`config.mk`:
```
export PLATFORM = asap7
export DESIGN_NAME = pattern_gen
export DESIGN_NICKNAME = d
export VERILOG_FILES = /design/src/rtl/pattern_gen.sv
export SDC_FILE = /design/constraint.sdc
export NUM_CORES = 1
export LEC_CHECK = 0
export BUFFER_PORTS_ARGS = -buffer_cell BUFx4_ASAP7_75t_R
export CAP_MARGIN = 20
export CORE_MARGIN = 0.75
export CORE_UTILIZATION = 50
export CORNER = BC
export CTS_CLUSTER_DIAMETER = 10
export CTS_CLUSTER_SIZE = 14
export DETAILED_ROUTE_END_ITERATION = 7
export HOLD_SLACK_MARGIN = 2.0
export MAX_ROUTING_LAYER = M5
export PLACE_DENSITY_LB_ADDON = 0.05
export SLEW_MARGIN = 20
export SYNTH_ARGS = -nofsm -noshare
export SYNTH_HDL_FRONTEND = slang
export SYNTH_SLANG_ARGS = --single-unit
```
`constraint.sdc`:
```
# times in ps, capacitances in fF
create_clock -name clk -period 650 [get_ports clk]
set_clock_uncertainty 20 [all_clocks]
set_input_delay 97.5 -clock clk [delete_from_list [all_inputs] [get_ports clk]]
set_output_delay 97.5 -clock clk [all_outputs]
set_load 0.5 [all_outputs]
```
`src/rtl/pattern_gen.sv`:
```
// pattern_gen: test-pattern source for a DVI pipeline with a debounced mode button
// and frame-synchronous mode/box updates.
module pattern_gen #(
    parameter int H_ACTIVE        = 1280,
    parameter int V_ACTIVE        = 720,
    parameter int DEBOUNCE_CYCLES = 1000000,
    parameter int BOX             = 64,
    parameter int STEP            = 4
) (
    input  logic        clk,
    input  logic        rst,
    input  logic [10:0] column_addr,
    input  logic [9:0]  row_addr,
    input  logic        mode_btn,
    output logic [7:0]  red,
    output logic [7:0]  green,
    output logic [7:0]  blue,
    output logic        frame_start,
    output logic [1:0]  mode
);
    localparam int CW = $clog2(DEBOUNCE_CYCLES + 1);
    localparam logic [CW-1:0] LAST = CW'(DEBOUNCE_CYCLES - 1);

    logic          sync1, sync2, level, pending, prev_nz, dx, dy;
    logic [CW-1:0] deb_cnt;
    logic [7:0]    frame_cnt;
    logic [10:0]   box_x;
    logic [9:0]    box_y;
    logic          at_zero, flip, rise, visible, in_box;
    logic [11:0]   col12, row12, bx12, by12;
    logic [23:0]   pix;

    always_comb begin
        col12   = {1'b0, column_addr};
        row12   = {2'b0, row_addr};
        bx12    = {1'b0, box_x};
        by12    = {2'b0, box_y};
        at_zero = column_addr == 11'd0 && row_addr == 10'd0;
        flip    = sync2 != level && deb_cnt == LAST;
        rise    = flip && sync2;
        visible = col12 < 12'(H_ACTIVE) && row12 < 12'(V_ACTIVE);
        in_box  = col12 >= bx12 && col12 < bx12 + 12'(BOX) &&
                  row12 >= by12 && row12 < by12 + 12'(BOX);
        // Bar colour bits fall straight out of the bar index: r=~i[1], g=~i[2], b=~i[0].
        pix = mode == 2'd0 ? {{8{~column_addr[9]}}, {8{~column_addr[10]}}, {8{~column_addr[8]}}} :
              mode == 2'd1 ? {24{column_addr[5] ^ row_addr[5]}} :
              mode == 2'd2 ? {column_addr[7:0], row_addr[7:0], frame_cnt} :
              in_box       ? 24'hFFFFFF : 24'h000040;
    end

    always_ff @(posedge clk) begin
        if (rst) begin
            sync1       <= 1'b0;
            sync2       <= 1'b0;
            level       <= 1'b0;
            deb_cnt     <= '0;
            pending     <= 1'b0;
            prev_nz     <= 1'b0;
            frame_start <= 1'b0;
            frame_cnt   <= 8'd0;
            mode        <= 2'd0;
            box_x       <= 11'd0;
            box_y       <= 10'd0;
            dx          <= 1'b1;
            dy          <= 1'b1;
            {red, green, blue} <= 24'd0;
        end else begin
            sync1       <= mode_btn;
            sync2       <= sync1;
            level       <= flip ? sync2 : level;
            deb_cnt     <= (sync2 != level && !flip) ? deb_cnt + CW'(1) : '0;
            prev_nz     <= !at_zero;
            frame_start <= at_zero && prev_nz;
            {red, green, blue} <= visible ? pix : 24'd0;
            // An edge coinciding with frame_start survives into the next frame.
            pending     <= rise || (pending && !frame_start);
            if (frame_start) begin
                frame_cnt <= frame_cnt + 8'd1;
                mode      <= pending ? mode + 2'd1 : mode;
                if (dx) begin
                    dx    <= !(bx12 + 12'(BOX + STEP) > 12'(H_ACTIVE));
                    box_x <= (bx12 + 12'(BOX + STEP) > 12'(H_ACTIVE)) ? box_x - 11'(STEP) : box_x + 11'(STEP);
                end else begin
                    dx    <= bx12 < 12'(STEP);
                    box_x <= (bx12 < 12'(STEP)) ? box_x + 11'(STEP) : box_x - 11'(STEP);
                end
                if (dy) begin
                    dy    <= !(by12 + 12'(BOX + STEP) > 12'(V_ACTIVE));
                    box_y <= (by12 + 12'(BOX + STEP) > 12'(V_ACTIVE)) ? box_y - 10'(STEP) : box_y + 10'(STEP);
                end else begin
                    dy    <= by12 < 12'(STEP);
                    box_y <= (by12 < 12'(STEP)) ? box_y + 10'(STEP) : box_y - 10'(STEP);
                end
            end
        end
    end
endmodule
```
`asap7_excerpts/config.mk`:
```
# From asap7/config.mk (excerpt)
# A value set with ?= is a default, which the design's own settings replace.
export DONT_USE_CELLS          = *x1p*_ASAP7* *xp*_ASAP7*
export DONT_USE_CELLS          += SDF* ICG*
export PLACE_DENSITY ?= 0.60
export MIN_ROUTING_LAYER       ?= M2
export MIN_CLK_ROUTING_LAYER   ?= M4
export MAX_ROUTING_LAYER       ?= M7
```
`asap7_excerpts/tech.lef`:
```
# From asap7/lef/asap7_tech_1x_201209.lef (excerpt)
LAYER M1
  TYPE ROUTING ;
  DIRECTION VERTICAL ;
  PITCH 0.036 ;
  WIDTH 0.018 ;
END M1
LAYER M2
  TYPE ROUTING ;
  DIRECTION HORIZONTAL ;
  WIDTH 0.018 ;
  PITCH 0.045 0.036 ;
END M2
LAYER M3
  TYPE ROUTING ;
  DIRECTION VERTICAL ;
  PITCH 0.036 ;
  WIDTH 0.018 ;
END M3
LAYER M4
  TYPE ROUTING ;
  DIRECTION HORIZONTAL ;
  PITCH 0.048 ;
  WIDTH 0.024 ;
END M4
LAYER M5
  TYPE ROUTING ;
  DIRECTION VERTICAL ;
  PITCH 0.048 ;
  WIDTH 0.024 ;
END M5
LAYER M6
  TYPE ROUTING ;
  DIRECTION HORIZONTAL ;
  PITCH 0.064 ;
  WIDTH 0.032 ;
END M6
LAYER M7
  TYPE ROUTING ;
  DIRECTION VERTICAL ;
  PITCH 0.064 ;
  WIDTH 0.032 ;
  TYPE ROUTING ;
  DIRECTION VERTICAL ;
END M7
# From asap7/lef/asap7sc7p5t_28_R_1x_220121a.lef (excerpt)
SITE asap7sc7p5t
  CLASS CORE ;
  SIZE 0.054 BY 0.270 ;
END asap7sc7p5t
```
`asap7_excerpts/setRC.tcl`:
```
# From asap7/setRC.tcl (excerpt)
# kohm/um and fF/um, for estimates until the routed wires are extracted.
set_layer_rc -layer M2 -resistance 4.62311E-02 -capacitance 1.84542E-01
set_layer_rc -layer M3 -resistance 3.63251E-02 -capacitance 1.53955E-01
set_layer_rc -layer M4 -resistance 2.03083E-02 -capacitance 1.89434E-01
set_layer_rc -layer M5 -resistance 1.93005E-02 -capacitance 1.71593E-01
set_layer_rc -layer M6 -resistance 1.18619E-02 -capacitance 1.76146E-01
set_layer_rc -layer M7 -resistance 1.25311E-02 -capacitance 1.47030E-01
set_wire_rc -signal -resistance 3.23151E-02 -capacitance 1.73323E-01
set_wire_rc -clock -resistance 5.13971E-02 -capacitance 1.44549E-01
```
`asap7_excerpts/cells.lib`:
```
/* Excerpt of the cell library that the flow read, with its values unchanged. It holds, for a
   selection of cell families, the type with the most instances after synthesis (run 1). Some cells
   of the worst setup path after layout (run 1) are included. Some of that path's arcs have their
   delay table, in full. All files have the units and conditions of the first. Other cells,
   attributes and tables are omitted. */
/* asap7/lib/NLDM/asap7sc7p5t_AO_RVT_FF_nldm_211120.lib.gz */
library (asap7sc7p5t_AO_RVT_FF_nldm_211120) {
  delay_model : table_lookup;
  capacitive_load_unit (1,ff);
  leakage_power_unit : "1pW";
  time_unit : "1ps";
  voltage_unit : "1V";
  input_threshold_pct_fall : 50;
  input_threshold_pct_rise : 50;
  nom_temperature : 0;
  nom_voltage : 0.77;
  output_threshold_pct_fall : 50;
  output_threshold_pct_rise : 50;
  slew_lower_threshold_pct_fall : 10;
  slew_lower_threshold_pct_rise : 10;
  slew_upper_threshold_pct_fall : 90;
  slew_upper_threshold_pct_rise : 90;
  operating_conditions (PVT_0P77V_0C) {
    process : 1;
    temperature : 0;
    voltage : 0.77;
  }
  cell (AO21x1_ASAP7_75t_R) {
    area : 0.08748;
    leakage_power () {
      value : 82.0151;
    }
    pin (Y) {
      direction : output;
      function : "(A1 * A2) + (B)";
      max_capacitance : 46.08;
    }
    pin (A1) {
      direction : input;
      capacitance : 0.620008;
    }
    pin (A2) {
      direction : input;
      capacitance : 0.634173;
    }
    pin (B) {
      direction : input;
      capacitance : 0.634463;
    }
  }
}
/* asap7/lib/NLDM/asap7sc7p5t_INVBUF_RVT_FF_nldm_220122.lib.gz */
library (asap7sc7p5t_INVBUF_RVT_FF_nldm_211120) {
  lu_table_template (delay_template_7x7_x1) {
    variable_1 : input_net_transition;
    variable_2 : total_output_net_capacitance;
  }
  cell (BUFx4_ASAP7_75t_R) {
    area : 0.10206;
    pin (Y) {
      direction : output;
      function : "A";
      max_capacitance : 184.32;
      timing () {
        related_pin : "A";
        timing_sense : positive_unate;
        timing_type : combinational;
        cell_fall (delay_template_7x7_x1) {
          index_1 ("5, 10, 20, 40, 80, 160, 320");
          index_2 ("2.88, 5.76, 11.52, 23.04, 46.08, 92.16, 184.32");
          values ( \
            "18.9473, 21.5124, 25.7711, 33.1743, 46.9534, 73.9535, 127.789", \
            "20.4529, 23.065, 27.3391, 34.754, 48.5328, 75.5265, 129.343", \
            "23.9217, 26.5185, 30.7907, 38.1769, 51.9492, 78.9506, 132.736", \
            "30.1347, 32.7855, 37.0947, 44.4477, 58.1987, 85.1778, 138.958", \
            "38.9961, 41.8456, 46.309, 53.9355, 67.826, 94.7909, 148.461", \
            "51.3636, 54.4924, 59.4302, 67.4496, 81.4959, 108.576, 162.229", \
            "68.7158, 72.2414, 77.7109, 86.2596, 100.606, 127.462, 180.908" \
          );
        }
      }
    }
    pin (A) {
      direction : input;
      capacitance : 0.581966;
    }
  }
  cell (INVx1_ASAP7_75t_R) {
    area : 0.04374;
    leakage_power () {
      value : 32.6162;
    }
    pin (Y) {
      direction : output;
      function : "!A";
      max_capacitance : 46.08;
      timing () {
        related_pin : "A";
        timing_sense : negative_unate;
        timing_type : combinational;
        cell_fall (delay_template_7x7_x1) {
          index_1 ("5, 10, 20, 40, 80, 160, 320");
          index_2 ("0.72, 1.44, 2.88, 5.76, 11.52, 23.04, 46.08");
          values ( \
            "4.69356, 6.37879, 9.72935, 16.3992, 29.7051, 56.2699, 109.458", \
            "5.91043, 7.93671, 11.3697, 17.9746, 31.2557, 57.8164, 110.967", \
            "7.4414, 10.1602, 14.3589, 21.2492, 34.4354, 61.0358, 114.182", \
            "9.35102, 13.0167, 18.6943, 27.2499, 40.9069, 67.4718, 120.526", \
            "11.6061, 16.525, 24.021, 35.6269, 53.035, 80.1167, 133.667", \
            "14.0438, 20.6049, 30.6629, 45.8437, 69.4384, 104.651, 159.314", \
            "15.9662, 24.7547, 38.2493, 58.9832, 90.5531, 137.12, 207.424" \
          );
        }
      }
    }
    pin (A) {
      direction : input;
      capacitance : 0.683716;
    }
  }
}
/* asap7/lib/NLDM/asap7sc7p5t_SIMPLE_RVT_FF_nldm_211120.lib.gz */
library (asap7sc7p5t_SIMPLE_RVT_FF_nldm_250407) {
  cell (AND2x2_ASAP7_75t_R) {
    area : 0.08748;
    cell_leakage_power : 91.3895;
    leakage_power () {
      value : 91.3895;
    }
    pin (Y) {
      direction : output;
      function : "(A * B)";
      max_capacitance : 92.16;
    }
    pin (A) {
      direction : input;
      capacitance : 0.565527;
    }
    pin (B) {
      direction : input;
      capacitance : 0.577011;
    }
  }
  cell (OR2x2_ASAP7_75t_R) {
    area : 0.08748;
    cell_leakage_power : 106.799;
    leakage_power () {
      value : 106.799;
    }
    pin (Y) {
      direction : output;
      function : "(A) + (B)";
      max_capacitance : 92.16;
    }
    pin (A) {
      direction : input;
      capacitance : 0.574119;
    }
    pin (B) {
      direction : input;
      capacitance : 0.572042;
    }
  }
}
/* asap7/lib/NLDM/asap7sc7p5t_SEQ_RVT_FF_nldm_220123.lib */
library (asap7sc7p5t_SEQ_RVT_FF_nldm_220123) {
  cell (DFFHQNx1_ASAP7_75t_R) {
    area : 0.2916;
    leakage_power () {
      value : 150.698;
    }
    pin (QN) {
      direction : output;
      function : "IQN";
      max_capacitance : 46.08;
    }
    pin (CLK) {
      direction : input;
      capacitance : 0.52201;
    }
    pin (D) {
      direction : input;
      capacitance : 0.62135;
    }
    ff (IQN,IQNN) {
      clocked_on : "CLK";
      next_state : "!D";
    }
  }
}
```
# == The excerpt's cells in the synthesized netlist (run 1) ==
# synth_cell_usage
cell,n,total_area_um2
DFFHQNx1,79,23.036
INVx1,49,2.143
AO21x1,41,3.587
AND2x2,34,2.974
OR2x2,34,2.974
types not in the excerpt (33),259,28.621
all cells,496,63.336

# == Worst setup path after layout (run 1), arc by arc ==
# Extracted parasitics: loads include the wires, and delays are computed at the effective capacitance, not at the whole load.
# layout_path_start
kind,register to output
launch_clock_arrival_ps,47.6
# layout_arcs
cell,arc,edge_in_out,wire_delay_in_ps,input_transition_ps,load_cap_fF,cell_delay_ps,out_arrival_ps
DFFHQNx1,CLK->QN,rise->rise,0.0,18.2,25.50,103.2,150.9
INVx1,A->Y,rise->fall,11.3,169.5,10.58,65.9,228.0
BUFx4,A->Y,fall->fall,0.6,96.2,0.63,39.2,267.8
# layout_path_end
t_arrival_ps,267.9
required_ps,532.5
slack_ps,264.6

==> impl_results.md, run 1 <==
* Ant. Diodes at 0
* Io pins at about 50
* P_leak at approximately 48 nW
* Setup_tns at 0 ps
* Post-route ant nets at 0
* Most common cell after layout, fill and taps aside: DFFHQNx1
* Worst IR Drop VDD at a little under 5000 uV
* Initial DRC count at between 90 and 100
* GRT M3 Usage at 18.07%
* # DRC at 0
* Share of layout cells above drive strength 1 at 38.72%
* Root buffer cell: BUFx4
* Syn nets at 520
* Min-Delay Path Class: register to register
* Pre-CTS WS at slightly above 300 ps
* Worst EP required at between 500 and 600 ps
* Max Cap Violations at 0
* Cells on worst reg2reg path at 7
* Avg Cell Area, Syn at about 0.13 um2
* Critical path launch point: frame_start
* Nature of the critical path endpoint: output port
* Status: complete, no violations
* Post-Synthesis Cell Area at about 63 um2
* Pwr dens at between 5000 and 6000 mW/mm2
* Sequential-to-total area share from yosys stat at ~36%
* Nets at 552
* Syn Inst Count at 496
* Critical path capture point: frame_start
* Max-slew violations at 0
* Crit path arrival time at roughly 270 ps
* M2 wire length at around 450 um
* Biggest area consumer among synthesized cells: DFFHQNx1
* First drt pass iteration count at 4
* Max Fclk at approximately 2600 MHz
* Worst Slack Setup Final at 264.6 ps
* Dominant synthesized flop cell: DFFHQNx1
* Area growth, synth to finish at 11.60%
* Pin count of the biggest net entering global routing at 28
* Grt M4 use at 3.443%
* Fin crit share at about three fifths
* Post-DP HPWL at 833.8 um
* Commonest non-fill, non-tap cells in the layout: DFFHQNx1, BUFx4, INVx1
* Total CTS buffers at 9
* Cts hold-fix bufs at 0
* Global-route wire length before repair at 1854 um
* Reg-to-reg setup timing slack at 325 ps
* Grt total ovfl at 0
* Crit-path max FO at 26
* Synth top area share at 36.37%
* Post-CTS Setup Inserts at 0
* Post-synthesis xor/xnor area fraction at 8.126%
* Worst-Margin Slew at ~170 ps
* Clock Pin Slew Worst Setup and Hold Paths at ~18 ps
* Final Hold Fails at 0
* Die height at about 13 um
* Worst r2r dst: red[7]
* Largest family of logic cells by synthesized area: simple AND/OR/NAND/NOR gates
* CTS tree: done
* Worst r2r src: box_x[7]
* Kind of critical path: register to output port
* Setup crit start kind: register
* Die Area at 162.7 um2
* Post-layout power at roughly 360 uW
* Die width at about 13 um
* Row Count at between 40 and 50
* Clock Tree Buf Depth at 2
* Core Region at 124.3 um2
* Vias per inst at a little under 7
* Final setup vio count at 0
* Clk sinks at 79
* Relative slew slack at approximately 47%
* CTS H-Tree Depth at 3
* Min cycle time layout at between 300 and 400 ps
* Port Buffer Count at 50
* Placer Congestion at around 0.61
* Cell variety after synth at 38
* Asr flop ratio synth at 0%
* Adder-Cell Fraction of Synth Area at less than 1%
* #FFs+latches synth at 79
* Synth area leaders: DFFHQNx1, AO21x1, XOR2x2
* WL final at 1124 um
* Vias post-DR at between 4000 and 5000
* GRT Util Overall at a little under an eighth
* Simple-Gate Fraction of Synth Area at 27.67%
* M4 WL at 64 um
* Compound-Gate Fraction of Synth Area at about a fifth
* Ys Warns at 1
* Top Usage Layer GRT: M2
* Number of global-route vias before repair at between 3000 and 4000
* Initial core utilization at around 50%
* RSZ-0062 raised after global routing: no
* WL M3 at 578 um
* Routed WL per cell at about 1.8 um
* Grt M2 use at 19.15%
* PostCTS Resize Cnt at 0
* Clock latency on the worst-skew pair at 48 ps
power breakdown:
group          internal, mW  leakage (nW)  switching [mW]
clock                0.0705          1.65          0.0668
sequential            0.186          12.9         0.00170
combinational        0.0189          33.0          0.0142
state kept, by name, indices dropped and copies added, names as in the netlist, 2 cells and up:
register,cells
blue,8
box_x,9
box_y,8
deb_cnt,20
frame_cnt,8
green,8
mode,2
red,8
per-layer routing:
layer / vias up / share of wire (%)
M7: - / 0
M6: 0 / 0
M5: 0 / 3.2
M4: 49 / 5.7
M3: 148 / 51
M2: 2279 / 40
M1: 1751 / -
cell usage after synthesis, types with 13 or more instances:
cell type	number
OAI21x1	19
NAND2x1	27
DFFHQNx1	79
BUFx2	29
INVx1	49
OR4x1	13
OR3x1	20
OA211x2	13
OR2x2	34
XOR2x2	19
AO21x1	41
AND2x2	34
AND3x1	28
cell families after synthesis:
kind of cell / after synthesis
fa+ha+maj: 3
flops: 79
simple gates: 188
xor+xnor: 32
compound gates: 116
buf+inv: 78
through the flow:
stage / std cells / hold WS (ps) / util, % / instance area [um2]
6_report: 614 / 13.32 / 56.85 / 70.68
5_1_grt: 614 / 14.59 / 56.85 / 70.68
3_5_place_dp: 599 / 13.34 / 55.27 / 68.72
4_1_cts: 614 / 13.49 / 56.85 / 70.68
2_1_floorplan: 496 / 12.84 / - / 63.34
3_3_place_gp: 599 / 13.71 / 55.27 / 68.72
worst min path at each step:
stage	cells past startpoint	start	slack (ps)	to
final	1	sync1	13	sync2
after global routing	1	sync1	15	sync2
after CTS	1	sync1	13	sync2
after detailed placement	1	sync1	13	sync2
after global placement	1	sync1	14	sync2
after floorplan	1	sync1	13	sync2
area by class of cell:
| cell class | count | area (um2) |
|---|---|---|
| tap | 82 | 2.391 |
| clock inverter | 3 | 0.2624 |
| sequential | 79 | 23.04 |
| inverter | 49 | 2.143 |
| timing repair buffer | 50 | 5.103 |
| multi-input combinational | 339 | 36.04 |
| clock buffer | 12 | 1.706 |
| fill | 685 | 53.65 |
worst max-delay path: stages, from the launching register on:
cell	delay, ps
DFFHQNx1	103
INVx1	66
BUFx4	39
Note: power is estimated with default switching activity, not from simulation.
==> run 2, diff against run 1 <==
--- a/config.mk
+++ b/config.mk
@@ -5,6 +5,7 @@
 export SDC_FILE = /design/constraint.sdc
 export NUM_CORES = 1
 export LEC_CHECK = 0
+export ABC_AREA = 1
 export BUFFER_PORTS_ARGS = -buffer_cell BUFx4_ASAP7_75t_R
 export CAP_MARGIN = 20
 export CORE_MARGIN = 0.75
==> constraint.sdc (replaced) <==
# times in ps, capacitances in fF
create_clock -name clk -period 390 [get_ports clk]
set_clock_uncertainty 20 [all_clocks]
set_input_delay 58.5 -clock clk [delete_from_list [all_inputs] [get_ports clk]]
set_output_delay 58.5 -clock clk [all_outputs]
set_load 0.5 [all_outputs]
==> run 2 against run 1 <==
Against the previous run:
- power up 68%
- global-route usage up 0.66 points
- worst setup slack worse by 140 ps
- final area up 16%
- flip-flop and latch count unchanged
- routed wire length up 17%
- combinational power up 92%
- first-iteration DRC count up 6.1%
- cell count up 24%
- register-to-register slack worse by 200 ps
- die area up 15%
==> impl_results.md, run 2 <==
* Cells on worst reg2reg path at 9 (was 7)
* Max Fclk at 3731 MHz
* Syn nets at 650 (was 520)
* Port Buffer Count at 50 (unchanged)
* Root buffer cell: BUFx4 (unchanged)
* Final setup vio count at 0 (unchanged)
* Max Cap Violations at 0 (unchanged)
* GRT M3 Usage at 17.52% (was 18.07%)
* #FFs+latches synth at 79 (unchanged)
* Crit-path max FO at 23 (was 26)
* P_leak at 51.41 nW (was 47.55 nW)
* Setup_tns at 0 ps (unchanged)
* Kind of critical path: register to register (was register to output port)
* Max-slew violations at 0 (unchanged)
* Nature of the critical path endpoint: register (was output port)
* Fin crit share at ~70%
* Synth area leaders: DFFHQNx1, NAND2x1, OA21x2 (was DFFHQNx1, AO21x1, XOR2x2)
* Grt M4 use at 2.307% (was 3.443%)
* Share of layout cells above drive strength 1 at 28.38% (was 38.72%)
* Worst-Margin Slew at 211.0 ps (was 170.0 ps)
* Cts hold-fix bufs at 0 (unchanged)
* Worst hold-check slack at 12.88 ps (was 13.32 ps)
* Placer Congestion at 0.6351 (was 0.6104)
* Number of flip-flops in the largest register at 20 (unchanged)
* Biggest area consumer among synthesized cells: DFFHQNx1 (unchanged)
* Post-synth top cells: INVx1, DFFHQNx1, NAND2x1 (was DFFHQNx1, INVx1, AO21x1)
* Final Hold Fails at 0 (unchanged)
* Sequential-to-total area share from yosys stat at 31.21% (was 36.37%)
* RSZ-0062 raised after global routing: no (unchanged)
* Status: complete, no violations (unchanged)
* Post-route ant nets at 0 (unchanged)
* Clock Pin Slew Worst Setup and Hold Paths at 21 ps (was 18 ps)
* Setup crit start kind: register (unchanged)
* Avg Cell Area, Syn at 0.1179 um2 (was 0.1277 um2)
* Post-DP HPWL at 1025 um (was 833.8 um)
* Pin count of the biggest net entering global routing at 25 (was 28)
* Synth top area share at 31.21% (was 36.37%)
* Grt M2 use at 23.05% (was 19.15%)
* Core Region at 143.7 um2 (was 124.3 um2)
* Hold Path Origin: rst (was sync1)
* Die width at 13.65 um (was 12.75 um)
* Most common cell in the netlist: INVx1 (was DFFHQNx1)
* Row Count at 44 (was 41)
* Most common cell after layout, fill and taps aside: INVx1 (was DFFHQNx1)
* Reg-to-reg setup timing slack at 122 ps (was 325 ps)
* Post-CTS Setup Inserts at 0 (unchanged)
* Design area at 81.93 um2 (was 70.68 um2)
* Worst r2r src: box_x[6] (was box_x[7])
* GRT Util Overall at 12.16% (was 11.50%)
* Vias per inst at 6.616 (was 6.884)
* Worst IR Drop VDD at 3031 uV (was 4862 uV)
* Min cycle time layout at roughly 270 ps
* Asr flop ratio synth at 0% (unchanged)
* # fillers at 814 (was 685)
* Clock Tree Buf Depth at 2 (unchanged)
* Min-Delay Path Class: input pin to register (was register to register)
* Clock latency on the worst-skew pair at 49 ps (was 48 ps)
* Ant. Diodes at 0 (unchanged)
* Total CTS buffers at 9 (unchanged)
* Top Registers: deb_cnt x20, box_x x9 (unchanged)
* Placed cell area at 79.49 um2 (was 68.72 um2)
* Finished Core Util at 57.01% (was 56.85%)
* Worst r2r dst: green[0] (was red[7])
* Crit path arrival time at 285 ps (was 268 ps)
* Commonest non-fill, non-tap cells in the layout: INVx1, DFFHQNx1, NAND2x1 (was DFFHQNx1, BUFx4, INVx1)
* Nets at 692 (was 552)
* Routed WL per cell at 1.735 um (was 1.831 um)
* Global-route wire length before repair at 2202 um (was 1854 um)
* Pwr dens at 7349 mW/mm2 (was 5064 mW/mm2)
* Area growth, synth to finish at 10.98% (was 11.60%)
* Worst EP required at 407 ps (was 533 ps)
* # DRC at 0 (unchanged)
* Io pins at 51 (unchanged)
* Vias post-DR at 5035 (was 4227)
* PostCTS Resize Cnt at 0 (unchanged)
* Grt total ovfl at 0 (unchanged)
* Dominant synthesized flop cell: DFFHQNx1 (unchanged)
* Initial core utilization at 51.37% (was 50.94%)
* Cell variety after synth at 41 (was 38)
* Clk sinks at 79 (unchanged)
* Initial DRC count at 104 (was 98)
* Die Area at 186.3 um2 (was 162.7 um2)
* WHS Path Cells at 2 (was 1)
* WL final at 1320 um (was 1124 um)
* Most flop-heavy register: deb_cnt (unchanged)
* Worst Hold End: pending (was sync2)
* Post-Synthesis Cell Area at 73.82 um2 (was 63.34 um2)
* Number of global-route vias before repair at 4819 (was 3968)
* Top Usage Layer GRT: M2 (unchanged)
* Ys Warns at 1 (unchanged)
* First drt pass iteration count at 3 (was 4)
* Relative slew slack at 34.07% (was 46.87%)
* CTS tree: done (unchanged)
* Die height at 13.65 um (was 12.75 um)
* Syn Inst Count at 626 (was 496)
* CTS H-Tree Depth at 3 (unchanged)
-- run 2: cell types whose count changed after synthesis, moves of 13 or more --
cell / before / now
OR3x1: 20 / 3
AO21x1: 41 / 25
AOI21x1: 10 / 45
AND2x2: 34 / 21
NAND2x1: 27 / 73
NOR2x1: 7 / 56
INVx1: 49 / 109
BUFx2: 29 / 15
OR2x2: 34 / 2
OA21x2: 11 / 54
-- run 2: stage by stage --
stage | power, mW | setup slack, ps | instances
after detailed placement | 0.3857 | 124.7 | 744
after CTS | 0.6053 | 123.9 | 760
after global routing | 0.6185 | 112.0 | 761
after floorplan | 0.3622 | 159.5 | 626
final | 0.6021 | 122.0 | 761
after global placement | 0.3852 | 127.8 | 743
-- run 2: cell type report --
type | count | area, um2 | area share [%]
timing repair buffer | 54 | 5.497 | 6.709
multi-input combinational | 411 | 43.43 | 53.02
clock inverter | 5 | 0.9769 | 1.192
tap | 88 | 2.566 | 3.132
inverter | 113 | 5.030 | 6.140
clock buffer | 11 | 1.385 | 1.691
sequential | 79 | 23.04 | 28.12
-- run 2: power by group --
group / switching (mW) / leakage [nW] / internal, mW / total [mW]
sequential: 0.00170 / 12.9 / 0.308 / 0.310
clock: 0.127 / 1.60 / 0.102 / 0.229
combinational: 0.0316 / 36.9 / 0.0317 / 0.0634
total: 0.160 / 51.4 / 0.442 / 0.602
-- run 2: worst max-delay path, cell delays in order (launching register included) --
cell,delay [ps]
DFFHQNx1,69
NOR2x2,22
NAND2x2,16
NOR2x1,17
OA21x2,23
NAND3x1,10
AOI21x1,12
NOR2x2,10
NAND2x2,32
AOI21x1,17
-- run 2: layer usage --
metal  part of all wire, %  routed length (um)
M2                      45                 597
M3                      44                 583
M4                     8.3                 109
M6                       0                   0
M7                       0                   0
M5                     2.3                  30
-- run 2: kinds of logic (layout without fill, tap and decap cells) --
logic type	after synthesis	after routing	share of synthesized area, %
xor gates and xnor gates	19	19	4.148
AOI/OAI and AO/OA	168	168	25.06
and+or+nand+nor	222	222	29.27
DFF	79	79	31.21
adders and majority gates	2	2	0.3555
buffers and inverters	136	183	9.955
-- run 2: how the worst max path moves through the flow --
stage / startpoint / to / slack [ps] / cells after the start
4_1_cts: box_x[6] / blue[3] / 124 / 9
3_3_place_gp: row_addr[6] / red[3] / 128 / 6
2_1_floorplan: deb_cnt[2] / deb_cnt[14] / 160 / 9
3_5_place_dp: column_addr[5] / blue[3] / 125 / 11
6_report: box_x[6] / green[0] / 122 / 9
5_1_grt: box_x[6] / green[0] / 112 / 9
